Note: the PDK is modified. The flow below ran on ASAP7 with modified .lib files, in which the cells' delays, pin capacitances and power were randomly rescaled. The results are therefore not those of the original ASAP7. The other PDK files (.lef, .gds, wire RC) are unchanged.

File: config.mk
export PLATFORM = asap7
export DESIGN_NAME = alu_8bit_issue
export DESIGN_NICKNAME = d
export VERILOG_FILES = /design/src/rtl/alu_pkg.sv /design/src/rtl/alu_cmd_fifo.sv /design/src/rtl/alu_8bit_issue.sv
export SDC_FILE = /design/constraint.sdc
export NUM_CORES = 1
export LEC_CHECK = 0
export ABC_AREA = 1
export BC_NLDM_LIB_FILES = /design/modified/asap7sc7p5t_AO_RVT_FF_nldm_211120.lib /design/modified/asap7sc7p5t_INVBUF_RVT_FF_nldm_220122.lib /design/modified/asap7sc7p5t_OA_RVT_FF_nldm_211120.lib /design/modified/asap7sc7p5t_SIMPLE_RVT_FF_nldm_211120.lib /design/modified/asap7sc7p5t_SEQ_RVT_FF_nldm_220123.lib
export BUFFER_PORTS_ARGS = -buffer_cell BUFx2_ASAP7_75t_R
export CAP_MARGIN = 20
export CORE_MARGIN = 1.2
export CORE_UTILIZATION = 50
export CORNER = BC
export DETAILED_ROUTE_END_ITERATION = 12
export PLACE_DENSITY_LB_ADDON = 0.05
export SYNTH_ARGS = -nofsm -noshare
export SYNTH_HDL_FRONTEND = slang
export SYNTH_SLANG_ARGS = --single-unit
File: constraint.sdc
# times in ps, capacitances in fF
create_clock -name clk -period 460 [get_ports clk]
set_input_delay 46 -clock clk [delete_from_list [all_inputs] [get_ports clk]]
set_output_delay 46 -clock clk [all_outputs]
set_load 2 [all_outputs]
File: src/rtl/alu_pkg.sv
`default_nettype none
// ============================================================================
// Module : alu_pkg
// Brief  : Opcode encodings and command record shared by the ALU issue stage.
// Rev    : 1.0 - initial release
// ============================================================================
package alu_pkg;

  localparam int ALU_W = 8;

  localparam logic [2:0] OP_ADD    = 3'b000;
  localparam logic [2:0] OP_SUB_AB = 3'b001;
  localparam logic [2:0] OP_SUB_BA = 3'b010;
  localparam logic [2:0] OP_OR     = 3'b011;
  localparam logic [2:0] OP_AND    = 3'b100;
  localparam logic [2:0] OP_XOR    = 3'b101;
  localparam logic [2:0] OP_XNOR   = 3'b110;
  localparam logic [2:0] OP_ZERO   = 3'b111;

  typedef struct packed {
    logic [2:0]       oper;
    logic             use_prev;
    logic [ALU_W-1:0] a;
    logic [ALU_W-1:0] b;
  } cmd_t;

  localparam int CMD_W = $bits(cmd_t);

endpackage : alu_pkg
`default_nettype wire

File: src/rtl/alu_cmd_fifo.sv
`default_nettype none
// ============================================================================
// Module : alu_cmd_fifo
// Brief  : Synchronous command FIFO, registered occupancy, no write-to-read bypass.
// Rev    : 1.0 - initial release
// ============================================================================
module alu_cmd_fifo
  import alu_pkg::*;
#(
  parameter int DEPTH = 4,
  parameter int WIDTH = CMD_W
) (
  input  logic                       clk,
  input  logic                       rst_n,
  input  logic                       i_push,
  input  logic [WIDTH-1:0]           i_data,
  input  logic                       i_pop,
  output logic [WIDTH-1:0]           o_data,
  output logic                       o_empty,
  output logic [$clog2(DEPTH):0]     o_level
);

  localparam int AW = $clog2(DEPTH);

  logic [WIDTH-1:0] r_mem [DEPTH];
  logic [AW-1:0]    r_wr_ptr;
  logic [AW-1:0]    r_rd_ptr;
  logic [AW:0]      r_level;
  logic             w_pop;

  // Pop is gated on the registered level, so an entry written this cycle is
  // never visible to the reader until the following cycle.
  assign w_pop   = i_pop & (r_level != '0);
  assign o_empty = (r_level == '0);
  assign o_level = r_level;
  assign o_data  = r_mem[r_rd_ptr];

  always_ff @(posedge clk) begin
    if (i_push) begin
      r_mem[r_wr_ptr] <= i_data;
    end
  end

  always_ff @(posedge clk or negedge rst_n) begin
    if (!rst_n) begin
      r_wr_ptr <= '0;
      r_rd_ptr <= '0;
      r_level  <= '0;
    end else begin
      if (i_push) r_wr_ptr <= r_wr_ptr + 1'b1;
      if (w_pop)  r_rd_ptr <= r_rd_ptr + 1'b1;
      case ({i_push, w_pop})
        2'b10:   r_level <= r_level + 1'b1;
        2'b01:   r_level <= r_level - 1'b1;
        default: r_level <= r_level;
      endcase
    end
  end

endmodule : alu_cmd_fifo
`default_nettype wire

File: src/rtl/alu_8bit_issue.sv
`default_nettype none
// ============================================================================
// Module : alu_8bit_issue
// Brief  : Command FIFO -> issue register driving an external ALU -> result reg.
// Rev    : 1.0 - initial release
// ============================================================================
module alu_8bit_issue
  import alu_pkg::*;
#(
  parameter int DEPTH = 4,
  parameter int W     = 8
) (
  input  logic                     clk,
  input  logic                     rst_n,
  input  logic                     cmd_valid,
  output logic                     cmd_ready,
  input  logic [2:0]               cmd_oper,
  input  logic [W-1:0]             cmd_a,
  input  logic [W-1:0]             cmd_b,
  input  logic                     cmd_use_prev,
  output logic [W-1:0]             alu_a,
  output logic [W-1:0]             alu_b,
  output logic [2:0]               alu_oper,
  input  logic [W-1:0]             alu_sum,
  output logic                     res_valid,
  input  logic                     res_ready,
  output logic [W-1:0]             res_data,
  output logic [2:0]               res_oper,
  output logic [$clog2(DEPTH):0]   fifo_level
);

  localparam int LVL_W = $clog2(DEPTH) + 1;

  cmd_t         w_cmd_in;
  cmd_t         w_head;
  logic         w_empty;
  logic         w_push;
  logic         w_adv1;
  logic         w_adv2;
  logic [W-1:0] w_opa;

  logic         r_s1_valid;
  logic [W-1:0] r_alu_a;
  logic [W-1:0] r_alu_b;
  logic [2:0]   r_alu_oper;
  logic         r_res_valid;
  logic [W-1:0] r_res_data;
  logic [2:0]   r_res_oper;
  logic [W-1:0] r_prev;

  assign w_cmd_in = '{oper: cmd_oper, use_prev: cmd_use_prev, a: cmd_a, b: cmd_b};

  assign cmd_ready = (fifo_level != LVL_W'(DEPTH));
  assign w_push    = cmd_valid & cmd_ready;
  assign w_adv2    = r_s1_valid & (~r_res_valid | res_ready);
  assign w_adv1    = ~w_empty & (~r_s1_valid | w_adv2);

  // An occupied S1 always retires alongside adv1, so its ALU output is the
  // newest result in program order and is forwarded ahead of r_prev.
  assign w_opa = w_head.use_prev ? (r_s1_valid ? alu_sum : r_prev) : w_head.a;

  alu_cmd_fifo #(
    .DEPTH (DEPTH),
    .WIDTH (CMD_W)
  ) u_fifo (
    .clk     (clk),
    .rst_n   (rst_n),
    .i_push  (w_push),
    .i_data  (w_cmd_in),
    .i_pop   (w_adv1),
    .o_data  (w_head),
    .o_empty (w_empty),
    .o_level (fifo_level)
  );

  always_ff @(posedge clk or negedge rst_n) begin
    if (!rst_n) begin
      r_s1_valid <= 1'b0;
      r_alu_a    <= '0;
      r_alu_b    <= '0;
      r_alu_oper <= OP_ZERO;
    end else if (w_adv1) begin
      r_s1_valid <= 1'b1;
      r_alu_a    <= w_opa;
      r_alu_b    <= w_head.b;
      r_alu_oper <= w_head.oper;
    end else if (w_adv2) begin
      r_s1_valid <= 1'b0;
    end
  end

  always_ff @(posedge clk or negedge rst_n) begin
    if (!rst_n) begin
      r_res_valid <= 1'b0;
      r_res_data  <= '0;
      r_res_oper  <= '0;
      r_prev      <= '0;
    end else if (w_adv2) begin
      r_res_valid <= 1'b1;
      r_res_data  <= alu_sum;
      r_res_oper  <= r_alu_oper;
      r_prev      <= alu_sum;
    end else if (res_ready) begin
      r_res_valid <= 1'b0;
    end
  end

  assign alu_a     = r_alu_a;
  assign alu_b     = r_alu_b;
  assign alu_oper  = r_alu_oper;
  assign res_valid = r_res_valid;
  assign res_data  = r_res_data;
  assign res_oper  = r_res_oper;

endmodule : alu_8bit_issue
`default_nettype wire

File: asap7_excerpts/config.mk
# From asap7/config.mk (excerpt)
# The design's config.mk overrides what is set with ?=.
export DONT_USE_CELLS          = *x1p*_ASAP7* *xp*_ASAP7*
export DONT_USE_CELLS          += SDF* ICG*
export IO_PLACER_H             ?= M4
export IO_PLACER_V             ?= M5
export PLACE_DENSITY ?= 0.60
export MIN_ROUTING_LAYER       ?= M2
export MIN_CLK_ROUTING_LAYER   ?= M4
export MAX_ROUTING_LAYER       ?= M7
File: asap7_excerpts/tech.lef
# From asap7/lef/asap7_tech_1x_201209.lef (excerpt)
LAYER M1
  TYPE ROUTING ;
  DIRECTION VERTICAL ;
  PITCH 0.036 ;
  WIDTH 0.018 ;
END M1
LAYER M2
  TYPE ROUTING ;
  DIRECTION HORIZONTAL ;
  WIDTH 0.018 ;
  PITCH 0.045 0.036 ;
END M2
LAYER M3
  TYPE ROUTING ;
  DIRECTION VERTICAL ;
  PITCH 0.036 ;
  WIDTH 0.018 ;
END M3
LAYER M4
  TYPE ROUTING ;
  DIRECTION HORIZONTAL ;
  PITCH 0.048 ;
  WIDTH 0.024 ;
END M4
LAYER M5
  TYPE ROUTING ;
  DIRECTION VERTICAL ;
  PITCH 0.048 ;
  WIDTH 0.024 ;
END M5
LAYER M6
  TYPE ROUTING ;
  DIRECTION HORIZONTAL ;
  PITCH 0.064 ;
  WIDTH 0.032 ;
END M6
LAYER M7
  TYPE ROUTING ;
  DIRECTION VERTICAL ;
  PITCH 0.064 ;
  WIDTH 0.032 ;
  TYPE ROUTING ;
  DIRECTION VERTICAL ;
END M7
# From asap7/lef/asap7sc7p5t_28_R_1x_220121a.lef (excerpt)
SITE asap7sc7p5t
  CLASS CORE ;
  SIZE 0.054 BY 0.270 ;
END asap7sc7p5t
File: asap7_excerpts/setRC.tcl
# From asap7/setRC.tcl (excerpt)
# kohm/um and fF/um, for estimates until the routed wires are extracted.
set_layer_rc -layer M2 -resistance 4.62311E-02 -capacitance 1.84542E-01
set_layer_rc -layer M3 -resistance 3.63251E-02 -capacitance 1.53955E-01
set_layer_rc -layer M4 -resistance 2.03083E-02 -capacitance 1.89434E-01
set_layer_rc -layer M5 -resistance 1.93005E-02 -capacitance 1.71593E-01
set_layer_rc -layer M6 -resistance 1.18619E-02 -capacitance 1.76146E-01
set_layer_rc -layer M7 -resistance 1.25311E-02 -capacitance 1.47030E-01
set_wire_rc -signal -resistance 3.23151E-02 -capacitance 1.73323E-01
set_wire_rc -clock -resistance 5.13971E-02 -capacitance 1.44549E-01
File: asap7_excerpts/modified/cells.lib
/* modified .lib: these are not the original PDK's values */
/* An excerpt, not the whole library; the values are the modified ones that the flow read. It holds,
   for a selection of cell families, the type with the most instances after synthesis (run 1). It
   also covers part of the worst setup path after layout (run 1). Delay tables are given for some
   arcs of that path, cut to the rows and columns near its slews and loads. Further tables are
   examples, with their first few index points only. Units and nominal conditions, the same in each
   file, are given once. Other cells, attributes and tables are omitted. */
/* /design/modified/asap7sc7p5t_AO_RVT_FF_nldm_211120.lib (modified) */
library (asap7sc7p5t_AO_RVT_FF_nldm_211120) {
  delay_model : table_lookup;
  capacitive_load_unit (1,ff);
  leakage_power_unit : "1pW";
  time_unit : "1ps";
  voltage_unit : "1V";
  nom_voltage : 0.77;
  lu_table_template (delay_template_7x7_x1) {
    variable_1 : input_net_transition;
    variable_2 : total_output_net_capacitance;
  }
  power_lut_template (power_template_7x7_x1) {
    variable_1 : input_transition_time;
    variable_2 : total_output_net_capacitance;
  }
  cell (AO21x1_ASAP7_75t_R) {
    area : 0.08748;
    leakage_power () {
      value : 158.289;
    }
    pin (Y) {
      direction : output;
      function : "(A1 * A2) + (B)";
      timing () {
        related_pin : "A1";
        timing_sense : positive_unate;
        timing_type : combinational;
        cell_rise (delay_template_7x7_x1) {
          index_1 ("5, 10");
          index_2 ("0.72, 1.44, 2.88");
          values ( \
            "14.8897, 17.6365, 22.5565", \
            "15.9499, 18.7012, 23.6146" \
          );
        }
      }
      internal_power () {
        related_pin : "B";
        when : "(!A1 * !A2)";
        rise_power (power_template_7x7_x1) {
          index_1 ("5, 10");
          index_2 ("0.72, 1.44, 2.88");
          values ( \
            "0.183108, 0.191722, 0.199192", \
            "0.174316, 0.181404, 0.189136" \
          );
        }
      }
    }
    pin (A1) {
      direction : input;
      capacitance : 0.682009;
    }
    pin (A2) {
      direction : input;
      capacitance : 0.69759;
    }
    pin (B) {
      direction : input;
      capacitance : 0.697909;
    }
  }
}
/* /design/modified/asap7sc7p5t_INVBUF_RVT_FF_nldm_220122.lib (modified) */
library (asap7sc7p5t_INVBUF_RVT_FF_nldm_211120) {
  lu_table_template (delay_template_7x7_x1) {
    variable_1 : input_net_transition;
    variable_2 : total_output_net_capacitance;
  }
  cell (BUFx2_ASAP7_75t_R) {
    area : 0.0729;
    leakage_power () {
      value : 106.984;
    }
    pin (Y) {
      direction : output;
      function : "A";
      timing () {
        related_pin : "A";
        timing_sense : positive_unate;
        timing_type : combinational;
        cell_rise (delay_template_7x7_x1) {
          index_1 ("5, 10");
          index_2 ("1.44, 2.88, 5.76");
          values ( \
            "15.5279, 18.3264, 23.2887", \
            "17.3938, 20.1851, 25.1505" \
          );
        }
      }
    }
    pin (A) {
      direction : input;
      capacitance : 0.55396;
    }
  }
  cell (INVx1_ASAP7_75t_R) {
    area : 0.04374;
    leakage_power () {
      value : 46.6412;
    }
    pin (Y) {
      direction : output;
      function : "!A";
      timing () {
        related_pin : "A";
        timing_sense : negative_unate;
        timing_type : combinational;
        cell_fall (delay_template_7x7_x1) {
          index_1 ("10, 20");
          index_2 ("23.04, 46.08");
          values ( \
            "41.0496, 78.7866", \
            "43.3354, 81.0692" \
          );
        }
      }
    }
    pin (A) {
      direction : input;
      capacitance : 0.909342;
    }
  }
}
/* /design/modified/asap7sc7p5t_OA_RVT_FF_nldm_211120.lib (modified) */
library (asap7sc7p5t_OA_RVT_FF_nldm_211120) {
  lu_table_template (delay_template_7x7_x1) {
    variable_1 : input_net_transition;
    variable_2 : total_output_net_capacitance;
  }
  power_lut_template (power_template_7x7_x1) {
    variable_1 : input_transition_time;
    variable_2 : total_output_net_capacitance;
  }
  cell (OAI21x1_ASAP7_75t_R) {
    area : 0.11664;
    leakage_power () {
      value : 122.71;
    }
    pin (Y) {
      direction : output;
      function : "(!A1 * !A2) + (!B)";
      timing () {
        related_pin : "A2";
        timing_sense : negative_unate;
        timing_type : combinational;
        cell_rise (delay_template_7x7_x1) {
          index_1 ("80, 160");
          index_2 ("0.72, 1.44");
          values ( \
            "14.6433, 17.4404", \
            "19.8509, 23.3721" \
          );
        }
      }
      internal_power () {
        related_pin : "B";
        when : "(!A1 * A2)";
        rise_power (power_template_7x7_x1) {
          index_1 ("5, 10, 20");
          index_2 ("0.72, 1.44, 2.88");
          values ( \
            "0.712846, 0.72663, 0.745801", \
            "0.696333, 0.70465, 0.722224", \
            "0.69653, 0.702842, 0.709418" \
          );
        }
      }
    }
    pin (A1) {
      direction : input;
      capacitance : 1.27639;
    }
    pin (A2) {
      direction : input;
      capacitance : 1.11129;
    }
    pin (B) {
      direction : input;
      capacitance : 1.42026;
    }
  }
}
/* /design/modified/asap7sc7p5t_SIMPLE_RVT_FF_nldm_211120.lib (modified) */
library (asap7sc7p5t_SIMPLE_RVT_FF_nldm_250407) {
  lu_table_template (delay_template_7x7) {
    variable_1 : input_net_transition;
    variable_2 : total_output_net_capacitance;
  }
  cell (AND2x2_ASAP7_75t_R) {
    area : 0.08748;
    cell_leakage_power : 175.468;
    leakage_power () {
      value : 175.468;
    }
    pin (Y) {
      direction : output;
      function : "(A * B)";
      timing () {
        related_pin : "A";
        timing_sense : positive_unate;
        timing_type : combinational;
        cell_rise (delay_template_7x7) {
          index_1 ("40, 80, 160");
          index_2 ("1.44, 2.88, 5.76");
          values ( \
            "22.2837, 25.1632, 30.1071", \
            "26.0791, 29.0517, 34.0673", \
            "30.4588, 33.6305, 38.7895" \
          );
        }
      }
    }
    pin (A) {
      direction : input;
      capacitance : 0.63339;
    }
    pin (B) {
      direction : input;
      capacitance : 0.646252;
    }
  }
  cell (NAND2x1_ASAP7_75t_R) {
    area : 0.08748;
    cell_leakage_power : 83.9762;
    leakage_power () {
      value : 83.9762;
    }
    pin (Y) {
      direction : output;
      function : "(!A) + (!B)";
    }
    pin (A) {
      direction : input;
      capacitance : 1.03582;
    }
    pin (B) {
      direction : input;
      capacitance : 1.03733;
    }
  }
  cell (NAND2x2_ASAP7_75t_R) {
    area : 0.1458;
    pin (Y) {
      direction : output;
      function : "(!A) + (!B)";
      timing () {
        related_pin : "A";
        timing_sense : negative_unate;
        timing_type : combinational;
        cell_rise (delay_template_7x7) {
          index_1 ("10, 20, 40");
          index_2 ("5.76, 11.52");
          values ( \
            "19.6095, 29.4961", \
            "24.0216, 33.9392", \
            "31.8263, 42.9018" \
          );
        }
      }
    }
    pin (A) {
      direction : input;
      capacitance : 2.01513;
    }
    pin (B) {
      direction : input;
      capacitance : 2.13289;
    }
  }
  cell (NOR2x1_ASAP7_75t_R) {
    area : 0.08748;
    cell_leakage_power : 67.8919;
    leakage_power () {
      value : 67.8919;
    }
    pin (Y) {
      direction : output;
      function : "(!A * !B)";
    }
    pin (A) {
      direction : input;
      capacitance : 1.1657;
    }
    pin (B) {
      direction : input;
      capacitance : 1.18148;
    }
  }
  cell (NOR2x2_ASAP7_75t_R) {
    area : 0.1458;
    pin (Y) {
      direction : output;
      function : "(!A * !B)";
      timing () {
        related_pin : "B";
        timing_sense : negative_unate;
        timing_type : combinational;
        cell_rise (delay_template_7x7) {
          index_1 ("40, 80, 160");
          index_2 ("11.52, 23.04, 46.08");
          values ( \
            "30.0095, 44.9837, 74.2507", \
            "38.9005, 57.2509, 87.2261", \
            "50.5249, 74.7125, 111.772" \
          );
        }
      }
    }
    pin (A) {
      direction : input;
      capacitance : 2.25589;
    }
    pin (B) {
      direction : input;
      capacitance : 2.38244;
    }
  }
  cell (OR2x2_ASAP7_75t_R) {
    area : 0.08748;
    cell_leakage_power : 127.091;
    leakage_power () {
      value : 127.091;
    }
    pin (Y) {
      direction : output;
      function : "(A) + (B)";
      timing () {
        related_pin : "A";
        timing_sense : positive_unate;
        timing_type : combinational;
        cell_rise (delay_template_7x7) {
          index_1 ("5, 10");
          index_2 ("1.44, 2.88");
          values ( \
            "13.5695, 15.807", \
            "15.0522, 17.2839" \
          );
        }
      }
    }
    pin (A) {
      direction : input;
      capacitance : 0.62579;
    }
    pin (B) {
      direction : input;
      capacitance : 0.623526;
    }
  }
  cell (TIEHIx1_ASAP7_75t_R) {
    area : 0.04374;
    cell_leakage_power : 0.968628;
    leakage_power () {
      value : 0.968628;
    }
    pin (H) {
      direction : output;
      function : "1";
    }
  }
  cell (XOR2x2_ASAP7_75t_R) {
    area : 0.16038;
    cell_leakage_power : 156.143;
    leakage_power () {
      value : 156.143;
    }
    pin (Y) {
      direction : output;
      function : "(A * !B) + (!A * B)";
      timing () {
        related_pin : "A";
        timing_sense : non_unate;
        timing_type : combinational;
        cell_rise (delay_template_7x7) {
          index_1 ("5, 10, 20");
          index_2 ("1.44, 2.88");
          values ( \
            "17.3685, 19.3123", \
            "18.4717, 20.4187", \
            "20.3905, 22.339" \
          );
        }
      }
    }
    pin (A) {
      direction : input;
      capacitance : 0.936076;
    }
    pin (B) {
      direction : input;
      capacitance : 1.01684;
    }
  }
}
/* /design/modified/asap7sc7p5t_SEQ_RVT_FF_nldm_220123.lib (modified) */
library (asap7sc7p5t_SEQ_RVT_FF_nldm_220123) {
  lu_table_template (delay_template_7x7) {
    variable_1 : input_net_transition;
    variable_2 : total_output_net_capacitance;
  }
  power_lut_template (passive_power_template_7x1) {
    variable_1 : input_transition_time;
  }
  cell (DFFASRHQNx1_ASAP7_75t_R) {
    area : 0.37908;
    pin (QN) {
      direction : output;
      function : "IQN";
      timing () {
        related_pin : "CLK";
        timing_sense : non_unate;
        timing_type : rising_edge;
        cell_fall (delay_template_7x7) {
          index_1 ("10, 20");
          index_2 ("2.88, 5.76");
          values ( \
            "50.7092, 60.8211", \
            "53.6541, 63.7665" \
          );
        }
      }
    }
    pin (CLK) {
      direction : input;
      capacitance : 0.62894;
    }
    pin (D) {
      direction : input;
      capacitance : 0.779286;
    }
    pin (RESETN) {
      direction : input;
      capacitance : 1.00364;
    }
    pin (SETN) {
      direction : input;
      capacitance : 1.45558;
    }
    ff (IQN,IQNN) {
      clear : "!SETN";
      clocked_on : "CLK";
      next_state : "!D";
      preset : "!RESETN";
    }
  }
  cell (DFFHQNx1_ASAP7_75t_R) {
    area : 0.2916;
    leakage_power () {
      value : 147.684;
    }
    pin (QN) {
      direction : output;
      function : "IQN";
    }
    pin (CLK) {
      direction : input;
      capacitance : 0.652512;
      internal_power () {
        when : "(!D * !QN)";
        fall_power (passive_power_template_7x1) {
          index_1 ("5, 10");
          values ( \
            "1.2117, 1.20192" \
          );
        }
      }
    }
    pin (D) {
      direction : input;
      capacitance : 0.776687;
    }
    ff (IQN,IQNN) {
      clocked_on : "CLK";
      next_state : "!D";
    }
  }
}
(results with the modified .lib)
Word-level counts from Yosys, hierarchy flattened
Memories as Yosys holds them, arrays and structs flattened. Index checks and enable logic that the tools add are counted.

Mux-type cells: 9. $add $sub $neg: 4. Reduce and logical (&&, ||, !) cells: 5. Bitwise operators: 9. Eq/ne operators: 3.

Operator list (count): 2-to-1 mux 8 bit (2); 2-to-1 mux 1 bit (6); case mux 3 bit (2 select lines) (1); nonzero test 2 bit (3); adder 2 x 1 -> 2 bit (second input constant) (2); AND 1 bit (4); adder 3 x 1 -> 3 bit (second input constant) (1); zero test 3 bit (1); != test 3 bit (second input constant) (1); NOT 1 bit (3); nonzero test 3 bit (1); subtractor 3 x 1 -> 3 bit (second input constant) (1); == test 2 x 1 -> 1 bit (second input constant) (1); == test 2 bit (second input constant) (1); OR 1 bit (2).

Bits of input ports: 32. Memories kept: 1. Memory bits (writable): 80. Register bits after elaboration: 39. Output and inout bits: 35. Word-level logic and storage cells: 41.

Memory list: u_fifo.r_mem (words 4, width 20, rd ports 1, clocked after Yosys merged registers in 0, wr ports 1, RTL line alu_cmd_fifo.sv:25) `logic [WIDTH-1:0] r_mem [DEPTH];`.

Logic depth before layout (Yosys ltp)
Gate-level depths: netlist (run 1).

Depth after elaboration: 8. Mapped depth: 8. Gate-level depth less buffers: 7.

Hierarchy
A second synthesis (run 1) with hierarchy kept.

Cells, all modules: 624. Area total of the unflattened synthesis: 84.185 um^2.

Modules (own cells, without submodules): alu_cmd_fifo (sequential area each 25.982 um^2, area each 56.498 um^2, times used 1, cells an instance 413); alu_8bit_issue (sequential area each 12.131 um^2, area each 27.687 um^2, times used 1, cells an instance 211).

Least setup slack after synthesis (run 1)
Ideal clock, no wire load.

Kind: register to register. Start: register u_fifo.r_level[1] (netlist: u_fifo.o_level[1]). End: memory u_fifo.r_mem[1][10] (netlist bit). Cell stages (with the launch flop): 7. Arrival: 180.0 ps. Period minus slack after synthesis: 195.7 ps. Setup time: 15.8 ps. Required time: 444.2 ps. Setup slack: 264.3 ps. Path buffers: 1. Cells stage by stage: DFFASRHQNx1 NAND2x2 OAI21x1 NOR2x2 BUFx3 AO21x1 OAI21x1.

Longest elaborated chain between the ends: 4.

RTL lines: start, declared (RTL line alu_cmd_fifo.sv:28) `logic [AW:0] r_level;`; start signal, assigned (RTL line alu_cmd_fifo.sv:53) `2'b10: r_level <= r_level + 1'b1;`; start signal, assigned (RTL line alu_cmd_fifo.sv:54) `2'b01: r_level <= r_level - 1'b1;`; start signal, assigned (RTL line alu_cmd_fifo.sv:55) `default: r_level <= r_level;`; != test 3 bit (RTL line alu_8bit_issue.sv:53) `assign cmd_ready = (fifo_level != LVL_W'(DEPTH));`; AND 1 bit (RTL line alu_8bit_issue.sv:54) `assign w_push = cmd_valid & cmd_ready;`; 2-to-1 mux 1 bit (RTL line alu_cmd_fifo.sv:39) `if (i_push) begin`; 2-to-1 mux 1 bit (not written as such) (RTL line alu_cmd_fifo.sv:40) `r_mem[r_wr_ptr] <= i_data;`; end, declared (RTL line alu_cmd_fifo.sv:25).

Every way passes these cells.

Worst setup path after layout (run 1)
Start: register u_fifo.r_level[0] (netlist: u_fifo.o_level[0]). End: memory u_fifo.r_mem[2][13] (netlist bit).

The elaborated chain is that of the path after synthesis.

Use of the excerpt's cells after synthesis (run 1)
Cells by type: AO21x1 (count 126, total area 11.022 um^2); OAI21x1 (count 114, total area 13.297 um^2); DFFHQNx1 (count 80, total area 23.328 um^2); INVx1 (count 80, total area 3.499 um^2); DFFASRHQNx1 (count 39, total area 14.784 um^2); NOR2x1 (count 39, total area 3.412 um^2); AND2x2 (count 31, total area 2.712 um^2); NAND2x1 (count 30, total area 2.624 um^2); BUFx2 (count 22, total area 1.604 um^2); XOR2x2 (count 7, total area 1.123 um^2); NOR2x2 (count 3, total area 0.437 um^2); NAND2x2 (count 1, total area 0.146 um^2); OR2x2 (count 1, total area 0.087 um^2); TIEHIx1 (count 1, total area 0.044 um^2); other types (7) (count 67, total area 7.611 um^2); all cells (count 641, total area 85.730 um^2).

Cell delays on the worst setup path of the routed design (run 1)
Loads are pin plus wire capacitance. Wire resistance can move a delay away from a plain table lookup.

Kind: register to register. Launch clock arrival: 72.9 ps.

Arc by arc: DFFASRHQNx1 (arc CLK->QN, edge in and out rise->fall, wire delay to the input 0.0 ps, input slew 13.4 ps, load 4.31 fF, cell delay 56.5 ps); NAND2x2 (arc A->Y, edge in and out fall->rise, wire delay to the input 0.5 ps, input slew 37.3 ps, load 6.65 fF, cell delay 32.2 ps); OAI21x1 (arc A2->Y, edge in and out rise->fall, wire delay to the input 0.5 ps, input slew 39.4 ps, load 9.65 fF, cell delay 25.5 ps); NOR2x2 (arc B->Y, edge in and out fall->rise, wire delay to the input 1.8 ps, input slew 44.7 ps, load 34.65 fF, cell delay 54.0 ps); AND2x2 (arc A->Y, edge in and out rise->rise, wire delay to the input 12.9 ps, input slew 122.2 ps, load 0.94 fF, cell delay 27.3 ps); INVx1 (arc A->Y, edge in and out rise->fall, wire delay to the input 0.0 ps, input slew 10.3 ps, load 26.40 fF, cell delay 44.3 ps); OAI21x1 (arc A2->Y, edge in and out fall->rise, wire delay to the input 5.2 ps, input slew 102.2 ps, load 0.88 fF, cell delay 16.8 ps).

Arrival: 350.5 ps. Required time: 518.9 ps. Setup slack: 168.4 ps.

(results with the modified .lib)
==> results of run 1 <==
per-layer routing:
| layer | up-vias | GRT usage [%] | wire length [um] |
|---|---|---|---|
| M7 | - | 0 | 0 |
| M6 | 0 | 0 | 0 |
| M5 | 0 | 2.41 | 38 |
| M4 | 42 | 2.36 | 121 |
| M3 | 263 | 16.0 | 765 |
| M2 | 3138 | 21.3 | 715 |
| M1 | 2283 | - | - |
worst max-delay path: cells and delay by family (launching register included):
family                 cells  cell delay, ps
AND/OR/NAND/NOR            3             114
AO/OA/AOI/OAI              2              42
flip-flops                 1              57
buffers and inverters      1              44
how the worst max path moves through the flow:
stage | cells after the start | startpoint | slack (ps) | end
2_1_floorplan | 6 | u_fifo.o_level[1]$_DFFE_PN0P_ | 264 | u_fifo.r_mem[1][10]$_DFFE_PP_
3_3_place_gp | 6 | u_fifo.o_level[1]$_DFFE_PN0P_ | 174 | u_fifo.r_mem[2][5]$_DFFE_PP_
3_5_place_dp | 6 | u_fifo.o_level[1]$_DFFE_PN0P_ | 170 | u_fifo.r_mem[0][14]$_DFFE_PP_
4_1_cts | 6 | u_fifo.o_level[0]$_DFFE_PN0P_ | 175 | u_fifo.r_mem[0][14]$_DFFE_PP_
5_1_grt | 6 | u_fifo.o_level[0]$_DFFE_PN0P_ | 163 | u_fifo.r_mem[2][17]$_DFFE_PP_
6_report | 6 | u_fifo.o_level[0]$_DFFE_PN0P_ | 168 | u_fifo.r_mem[2][13]$_DFFE_PP_
kinds of logic after synthesis:
logic type,count (synthesis),synth area share (%)
buffers and inverters,127,9.18
AOI/OAI and AO/OA,273,33.0
other,1,0.0510
DFF,119,44.5
xor gates and xnor gates,7,1.31
and+or+nand+nor,114,12.0
power by group:
part | switching (mW) | leakage, nW | internal [mW]
Sequential | 0.134 | 16.6 | 1.24
Clock | 0.189 | 5.73 | 0.289
Combinational | 0.760 | 41.6 | 0.823
Total | 1.08 | 64.0 | 2.35
sequential cells by signal (all words and copies together) (netlist names):
name	cells
alu_a	8
alu_b	8
r_s1_valid	1
r_prev	8
u_fifo.r_rd_ptr	2
alu_oper	3
u_fifo.r_mem	80
res_oper	3
res_valid	1
u_fifo.r_wr_ptr	2
u_fifo.o_level	3
layout make-up:
| cell class | instances | area (um2) | share of cell area, % |
|---|---|---|---|
| multi-input combinational | 394 | 39.7 | 40.4 |
| sequential | 119 | 38.1 | 38.7 |
| timing repair buffer | 98 | 7.44 | 7.56 |
| clock buffer | 23 | 4.48 | 4.55 |
| inverter | 82 | 3.62 | 3.68 |
| tap | 94 | 2.74 | 2.79 |
| tie | 39 | 1.71 | 1.73 |
| clock inverter | 9 | 0.583 | 0.593 |
stage by stage:
stage | area, um2 | worst slack, ps | power (mW) | std cells | utilization [%]
final | 98.4 | 168 | 3.43 | 858 | 59.6
after global routing | 98.4 | 163 | 3.53 | 858 | 59.6
after CTS | 98.2 | 175 | 3.45 | 856 | 59.5
after detailed placement | 91.6 | 170 | 2.98 | 802 | 55.4
after global placement | 91.3 | 174 | 2.96 | 801 | 55.3
after floorplan | 87.4 | 264 | 2.83 | 679 | -
cells in the final DEF (no fill, tap or decap), types with 14 or more instances in the layout:
cell type | netlist | layout
DFFASRHQNx1 | 39 | 39
OAI22x1 | 14 | 14
NOR2x1 | 39 | 39
BUFx2 | 22 | 90
AND2x2 | 31 | 31
BUFx10 | 0 | 19
TIEHIx1 | 1 | 39
INVx1 | 80 | 80
OA21x2 | 19 | 19
AO21x1 | 126 | 126
DFFHQNx1 | 80 | 80
OAI21x1 | 114 | 114
NAND2x1 | 30 | 30
timing repair:
action                                 4_1_cts  5_1_grt
setup endpoints to repair                    0        0
endpoints found under the hold margin       82        2
hold buffers                                22        2
==> flow_summary.toml, run 1 <==
[timing]
rsz0062_at_grt = "false"
tightest_slew_ps = 197
setup_violations = 0
finalCritPeriodShare_pct = 63.4
hold_viol = 0
maxSlewViolCount = 0
hold-worst-slack_ps = 2.34
fin_skew_ps = 4.25
tns_ps = 0
slew_headroom_pct = 38.5
fin_crit_ps = 292
fmax_ghz = 3.43

[worst_setup_path]
slowest_delay_ps = 57
critPathSlowestCell = "DFFASRHQNx1"
crit_chain = "NAND2x2, OAI21x1, NOR2x2, AND2x2, INVx1, OAI21x1"
path_class = "flop to flop"
cp-end-kind = "flop"
critical_path.startpoint_type = "flop"
cp_data_arrival_time_ps = 351
crit_path_frequent_cell = "OAI21x1"
r2r_cells = 6
r2r-end = "u_fifo.r_mem[2][13]$_DFFE_PP_"
required_ps = 519
regToRegSetupSlack_ps = 168
r2r_start = "u_fifo.o_level[0]$_DFFE_PN0P_"
crit_path_max_fanout = 42

[global_routing]
grt_pass1_vias = 5437
grt-ovfl-total = 0
grt_pass1_wl_um = 2680
grt_start_max_net_pins = 44
grt_usage_pct = 8.59

[die]
die_area_um2 = 240
rows = 47
initial_utilization_pct = 51.9
die_h_um = 15.5
dieWidth_um = 15.5
io_pins = 67
core_area_um2 = 165

[logic_synthesis]
synth_seq_cells = 119
seq_area_frac_synth_pct = 44.5
synth_common_cells = "AO21x1, OAI21x1, DFFHQNx1, INVx1"
synth.distinct_cells = 21
synthTopCellsByArea = "DFFHQNx1, DFFASRHQNx1, OAI21x1, AO21x1, INVx1"
synth_ff_type = "DFFHQNx1"
yosys.area.top_type = "DFFHQNx1"
syn_area_per_cell_um2 = 0.134
synth.top_cell.area_share_pct = 27.2
syn-cell-area_um2 = 85.7
yosysWarnings = 1
syn_inst = 641
yosysMostFrequentCell = "AO21x1"
async_flop_share_pct = 32.8

[clock_network]
tritoncts = "done"
postCtsSetupRepairBufs = 0
path_clk_slew_ps = 14
clock_sinks = 119
cts_buffers = 17
htreeDepth = 4
cts-root-buf = "BUFx4"
clock_latency_ps = 74
post_cts_resized = 0
cts_buffer_depth = 2

[worst_hold_path]
hp-class = "input pin to flop"
hold_end = "r_prev[4]$_DFFE_PN0P_"
hp-start = "alu_sum[4]"
worstHoldPathCells = 3

[final_layout]
diodes = 0
final_net_count = 783
drive_gt1_share_pct = 25.4
num-fill-cells = 940
syn2layout_area_growth_pct = 14.7

[route]
drtAntennaViolNets = 0
firstDrtPassIters = 4
viasPerCell = 6.67
drc_errors = 0
vias = 5726
totalWireLength_um = 1640
routedWlPerCell_um = 1.91
drt_iter0_drc = 104

[pwr]
peakVddDrop_uv = 6350
powerDensity_mw_per_mm2 = 34900
leakagePower_nw = 64.0

[outcome]
run_status = "finished clean"

[placed_design]
place.gp.congestion = 0.548
dpl.hpwl_um = 1080
portBuffers = 66

[job]
maxCapViolations = 0
Power figures use the tool's default switching activity.
==> run 2, diff against run 1 <==
--- a/config.mk
+++ b/config.mk
@@ -5,7 +5,7 @@
 export SDC_FILE = /design/constraint.sdc
 export NUM_CORES = 1
 export LEC_CHECK = 0
-export ABC_AREA = 1
+export ABC_AREA = 0
 export BC_NLDM_LIB_FILES = /design/modified/asap7sc7p5t_AO_RVT_FF_nldm_211120.lib /design/modified/asap7sc7p5t_INVBUF_RVT_FF_nldm_220122.lib /design/modified/asap7sc7p5t_OA_RVT_FF_nldm_211120.lib /design/modified/asap7sc7p5t_SIMPLE_RVT_FF_nldm_211120.lib /design/modified/asap7sc7p5t_SEQ_RVT_FF_nldm_220123.lib
 export BUFFER_PORTS_ARGS = -buffer_cell BUFx2_ASAP7_75t_R
 export CAP_MARGIN = 20
==> constraint.sdc (replaced) <==
# times in ps, capacitances in fF
create_clock -name clk -period 300 [get_ports clk]
set_input_delay 30 -clock clk [delete_from_list [all_inputs] [get_ports clk]]
set_output_delay 30 -clock clk [all_outputs]
set_load 2 [all_outputs]
(results with the modified .lib)
==> run 2 against run 1 <==
  * Non-clock buffer count rose by 36
  * Sequential share of layout area is 0.074 points lower
  * Sequential power grew 49%
  * Power grew 45%
  * Worst setup slack got worse by 110 ps
  * Clock skew grew 0.38 ps
  * Cell count up 5.4%
  * Count of clock-buffer cells in the layout did not move
  * Worst hold slack worse by 1.7 ps
  * Design area is 0.19% higher
  * Clock power rose by 68%
  * Synthesized cell count up 2.3%
==> flow_summary.toml, run 2 <==
[logic_synthesis]
seq_area_frac_synth_pct = 45.9
synth_common_cells = "INVx1, AO21x1, DFFHQNx1, AND3x1, NAND2x1"
async_flop_share_pct = 32.8
yosysWarnings = 1
yosysMostFrequentCell = "INVx1"
synthTopCellsByArea = "DFFHQNx1, DFFASRHQNx1, AO21x1, AND3x1, OA211x2"
synth_ff_type = "DFFHQNx1"
syn_inst = 656
synth_seq_cells = 119
synth.distinct_cells = 26
synth.top_cell.area_share_pct = 28.1
syn_area_per_cell_um2 = 0.127
yosys.area.top_type = "DFFHQNx1"
syn-cell-area_um2 = 83.0

[clock_network]
path_clk_slew_ps = 19
post_cts_resized = 0
cts_buffer_depth = 2
htreeDepth = 4
tritoncts = "done"
cts_buffers = 17
clock_sinks = 119
clock_latency_ps = 76
cts-root-buf = "BUFx4"
ctsHoldBuffers = 52
postCtsSetupRepairBufs = 0

[placed_design]
pre_cts_ws_ps = 66.2
place.gp.congestion = 0.537
dpl.hpwl_um = 1130
placedCellCount = 819
portBuffers = 66

[route]
drc_errors = 0
drt_iter0_drc = 158
viasPerCell = 6.79
drtAntennaViolNets = 0
totalWireLength_um = 1750
firstDrtPassIters = 4
routedWlPerCell_um = 1.93
vias = 6135

[die]
io_pins = 67
die_area_um2 = 234
initial_utilization_pct = 51.1
die_h_um = 15.3
core_area_um2 = 162
rows = 47
dieWidth_um = 15.3

[final_layout]
diodes = 0
drive_gt1_share_pct = 33.3
ff_latch_area_um2 = 38.1
top_register = "u_fifo.r_mem"
final_cell_mix = "INVx1, BUFx2, AO21x1"
syn2layout_area_growth_pct = 18.7
largest_register_ffs = 80
final_cells = 904
num-fill-cells = 902
final_net_count = 829
multi_input_area_um2 = 35.0

[timing]
hold-worst-slack_ps = 0.682
maxSlewViolCount = 0
setup_violations = 0
tns_ps = 0
slew_headroom_pct = 63.4
tightest_slew_ps = 117
rsz0062_at_grt = "false"
hold_viol = 0
finalCritPeriodShare_pct = 79.8
fmax_ghz = 4.18
fin_ws_ps = 60.6
fin_crit_ps = 239
fin_skew_ps = 4.63

[pwr]
powerDensity_mw_per_mm2 = 50600
peakVddDrop_uv = 9850
leakagePower_nw = 73.8

[worst_setup_path]
required_ps = 364
cp-end-kind = "flop"
cp_data_arrival_time_ps = 303
path_class = "flop to flop"
crit_path_max_fanout = 41
critical_path.startpoint_type = "flop"
regToRegSetupSlack_ps = 61

[global_routing]
grt-ovfl-total = 0
grt_pass1_vias = 5623
grt_pass1_wl_um = 2750
grt_usage_pct = 9.26
grt_start_max_net_pins = 42

[job]
maxCapViolations = 0

[outcome]
run_status = "finished clean"

[worst_hold_path]
hp-class = "input pin to flop"
==> run 2: changes by cell type after synthesis, sizes merged, moves of 34 or more <==
| cell | before | now |
|---|---|---|
| NAND2 | 31 | 65 |
| AND3 | 8 | 80 |
| NOR2 | 42 | 3 |
| OA211 | 0 | 51 |
| INV | 82 | 120 |
| AO21 | 126 | 81 |
| OAI21 | 114 | 0 |
==> run 2: path summary, 6_finish.rpt <==
check,startpoint,to,cells past startpoint
max,u_fifo.o_level[0]$_DFFE_PN0P_,u_fifo.r_mem[1][18]$_DFFE_PP_,5
min,cmd_b[4],u_fifo.r_mem[0][4]$_DFFE_PP_,4
max reg2reg,u_fifo.o_level[0]$_DFFE_PN0P_,u_fifo.r_mem[1][18]$_DFFE_PP_,5
min reg2reg,alu_b[6]$_DFFE_PN0P_,alu_b[6]$_DFFE_PN0P_,2
max in group asynchronous,rst_n,alu_a[2]$_DFFE_PN0P_,5
min in group asynchronous,rst_n,alu_b[2]$_DFFE_PN0P_,4
==> run 2: worst max-delay path: stages (launching register included) <==
cell,delay (ps)
DFFASRHQNx1,58
NAND2x1,35
OA211x2,26
BUFx3,48
AND3x1,28
AO21x1,15
==> run 2: cell families after synthesis <==
logic type                after synthesis  share of synthesized area [%]
AOI/OAI and AO/OA                     158                           18.9
xor gates and xnor gates                7                           1.35
buffers and inverters                 170                           11.9
DFF                                   119                           45.9
other                                   1                         0.0527
and+or+nand+nor                       201                           21.8
==> run 2: power breakdown <==
group          switching (mW)  internal [mW]  leakage [nW]
Sequential              0.188           1.86          16.9
Combinational           0.895           1.24          50.3
Clock                   0.309          0.494          6.51
==> run 2: cell type report <==
type	count	area share, %
Clock buffer	23	5.03
Clock inverter	9	0.666
Inverter	120	5.33
Multi-Input combinational cell	366	35.5
Sequential cell	119	38.7
Tap cell	94	2.78
Tie cell	39	1.73
Timing Repair Buffer	134	10.3
==> run 2: layer usage <==
layer	vias to the layer above	routed length, um	global-route usage [%]
M7	-	0	0
M6	0	0	0
M5	0	38	2.41
M4	53	157	2.48
M3	343	806	17.7
M2	3346	745	22.8
M1	2393	-	-
==> run 2: metrics by stage <==
stage | cell area, um2 | power (mW) | utilization [%]
detailed placement | 89.1 | 4.18 | 54.9
floorplan | 84.7 | 3.99 | -
global placement | 89.1 | 4.16 | 54.9
CTS | 98.5 | 4.99 | 60.6
finish | 98.6 | 4.98 | 60.7
global route | 98.6 | 5.11 | 60.7
==> run 3, diff against run 2 <==
==> constraint.sdc (replaced) <==
# times in ps, capacitances in fF
create_clock -name clk -period 216 [get_ports clk]
set_input_delay 21.6 -clock clk [delete_from_list [all_inputs] [get_ports clk]]
set_output_delay 21.6 -clock clk [all_outputs]
set_load 2 [all_outputs]
(results with the modified .lib)
==> run 3 against run 2 <==
  * Non-clock buffer count grew 31
  * Clock skew shrank 0.43 ps
  * Maximum frequency grew 15%
  * Sequential share of layout area shrank 0.98 points
  * Register-to-register slack lost 54 ps
  * Sequential cell count is the same
  * Combinational power grew 45%
  * Worst hold slack gained 2.7 ps
  * Global-route usage grew 0.29 points
  * Power grew 39%
  * Cell count grew 3.5%
  * Design area grew 2.6%
  * Critical path type unchanged
  * Highest routed layer unchanged
==> flow_summary.toml, run 3 (synthesis results as in run 2) <==
[timing]
maxSlewViolCount = 0
setup_violations = 0
hold_viol = 0
rsz0062_at_grt = "false"
fin_skew_ps = 4.20
tightest_slew_ps = 112
fin_crit_ps = 209
tns_ps = 0
fmax_ghz = 4.78
slew_headroom_pct = 65.0
finalCritPeriodShare_pct = 96.8

[worst_setup_path]
required_ps = 285
crit_path_frequent_cell = "OA211x2"
cp-end-kind = "flop"
critPathSlowestCell = "DFFASRHQNx1"
slowest_delay_ps = 53
regToRegSetupSlack_ps = 7
cp_data_arrival_time_ps = 278
cp_top_family = "compound AO/OA/AOI/OAI gates"
r2r_start = "u_fifo.r_rd_ptr[0]$_DFFE_PN0P_"
crit_path_max_fanout = 29
crit_chain = "BUFx24, NAND2x1, OA211x2, OR5x1, OA211x2"
worstSetupStartpoint = "u_fifo.r_rd_ptr[0]$_DFFE_PN0P_"
r2r_cells = 5
worst-path-buf-inv = 1
r2r-end = "alu_a[6]$_DFFE_PN0P_"
critical_path.startpoint_type = "flop"
path_class = "flop to flop"

[worst_hold_path]
hp-class = "input pin to asynchronous set/reset pin"

[route]
drt_iter0_drc = 171
drtAntennaViolNets = 0
drc_errors = 0
vias = 6249
totalWireLength_um = 1790
dr_wl_m3_um = 829
dr_wl_m4_um = 184
routedWlPerCell_um = 1.91
wl_m2_um = 736
viasPerCell = 6.68
firstDrtPassIters = 4

[global_routing]
grt_pass1_vias = 5828
grt_start_max_net_pins = 57
grt_pass1_wl_um = 2830
grt_usage_pct = 9.55
grt-ovfl-total = 0

[die]
io_pins = 67
dieWidth_um = 15.3
die_area_um2 = 234
die_h_um = 15.3
initial_utilization_pct = 51.1
core_area_um2 = 162
rows = 47

[final_layout]
final_cell_mix = "BUFx2, INVx1, AO21x1"
final_cells = 936
final_net_count = 861
layout_commonest_cell = "BUFx2"
top_register = "u_fifo.r_mem"
largest_register_ffs = 80
syn2layout_area_growth_pct = 21.8
drive_gt1_share_pct = 36.0
diodes = 0

[pwr]
pwr-share-clk_pct = 14.2
powerDensity_mw_per_mm2 = 68500
comb_power_share_pct = 44.9
power_frac_seq_pct = 40.9
switching_share_pct = 28.5
power.switching_mw = 1.97
intPower_mw = 4.95
peakVddDrop_uv = 15700
leakagePower_nw = 76.2

[placed_design]
dpl.hpwl_um = 1150
place.gp.congestion = 0.553
portBuffers = 66
placedCellCount = 827

[clock_network]
cts_buffer_depth = 2
htreeDepth = 4
tritoncts = "done"
clock_sinks = 119
cts_buffers = 17
cts-root-buf = "BUFx4"
path_clk_slew_ps = 15
clock_latency_ps = 75

[outcome]
run_status = "finished clean"

[job]
maxCapViolations = 0
run 3: cell types whose count changed in the layout (fill, tap and decap cells not counted), moves of 2 or more:
cell,before,now
BUFx16f,4,2
INVx2,3,6
INVx5,0,2
BUFx3,12,18
BUFx6f,3,7
INVx3,3,1
BUFx2,120,139
run 3: worst register-to-register path, stage by stage (launching register included):
cell and delay, ps:
DFFASRHQNx1 53, BUFx24 31, NAND2x1 27, OA211x2 33
OR5x1 37, OA211x2 24
run 3: worst max path at each step:
stage / to / depth (start not counted)
final: alu_a[6]$_DFFE_PN0P_ / 5
after detailed placement: u_fifo.r_mem[2][18]$_DFFE_PP_ / 5
after CTS: cmd_ready / 3
after floorplan: u_fifo.r_mem[0][0]$_DFFE_PP_ / 6
after global placement: alu_a[6]$_DFFE_PN0P_ / 5
after global routing: cmd_ready / 3
run 3: power by group through the flow:
stage / registers (mW) / clock network, mW / logic, mW
5_1_grt: 2.85 / 1.02 / 3.23
6_report: 2.83 / 0.983 / 3.11
3_3_place_gp: 2.87 / 0 / 2.98
2_1_floorplan: 2.86 / 0 / 2.69
4_1_cts: 2.83 / 0.988 / 3.05
3_5_place_dp: 2.88 / 0 / 2.99
run 3: layout make-up:
type,count,area (um2)
inverters,120,5.25
flip-flops and latches,119,38.1
well taps,94,2.74
fillers,939,61.3
multi-input cells,367,35.2
clock buffers,19,3.76
clock inverters,13,0.977
tie cells,39,1.71
repair buffers,165,13.4
run 3: timing repair:
| action | in CTS | in global routing |
|---|---|---|
| hold buffers | 73 | 0 |
| setup endpoints to repair | 0 | 8 |
| resized for setup | 0 | 2 |
| setup buffers | 0 | 2 |
| endpoints found under the hold margin | 125 | 0 |
run 3: per-stage QoR:
stage	util, %	worst slack, ps	instance area, um2	hold slack (ps)	power, mW
after global routing	62.3	0.997	101	1.45	7.10
after global placement	55.6	19.5	90.4	39.1	5.85
after floorplan	-	15.1	84.7	-5.48	5.55
final	62.3	6.94	101	3.34	6.92
after CTS	61.8	1.05	100	2.52	6.87
after detailed placement	55.6	18.6	90.4	39.1	5.87
run 3: metal layers:
layer	part of all wire (%)	track usage (%)
M2	41	23.0
M3	46	18.3
M4	10	2.96
M5	2.3	2.36
M6	0	0
M7	0	0
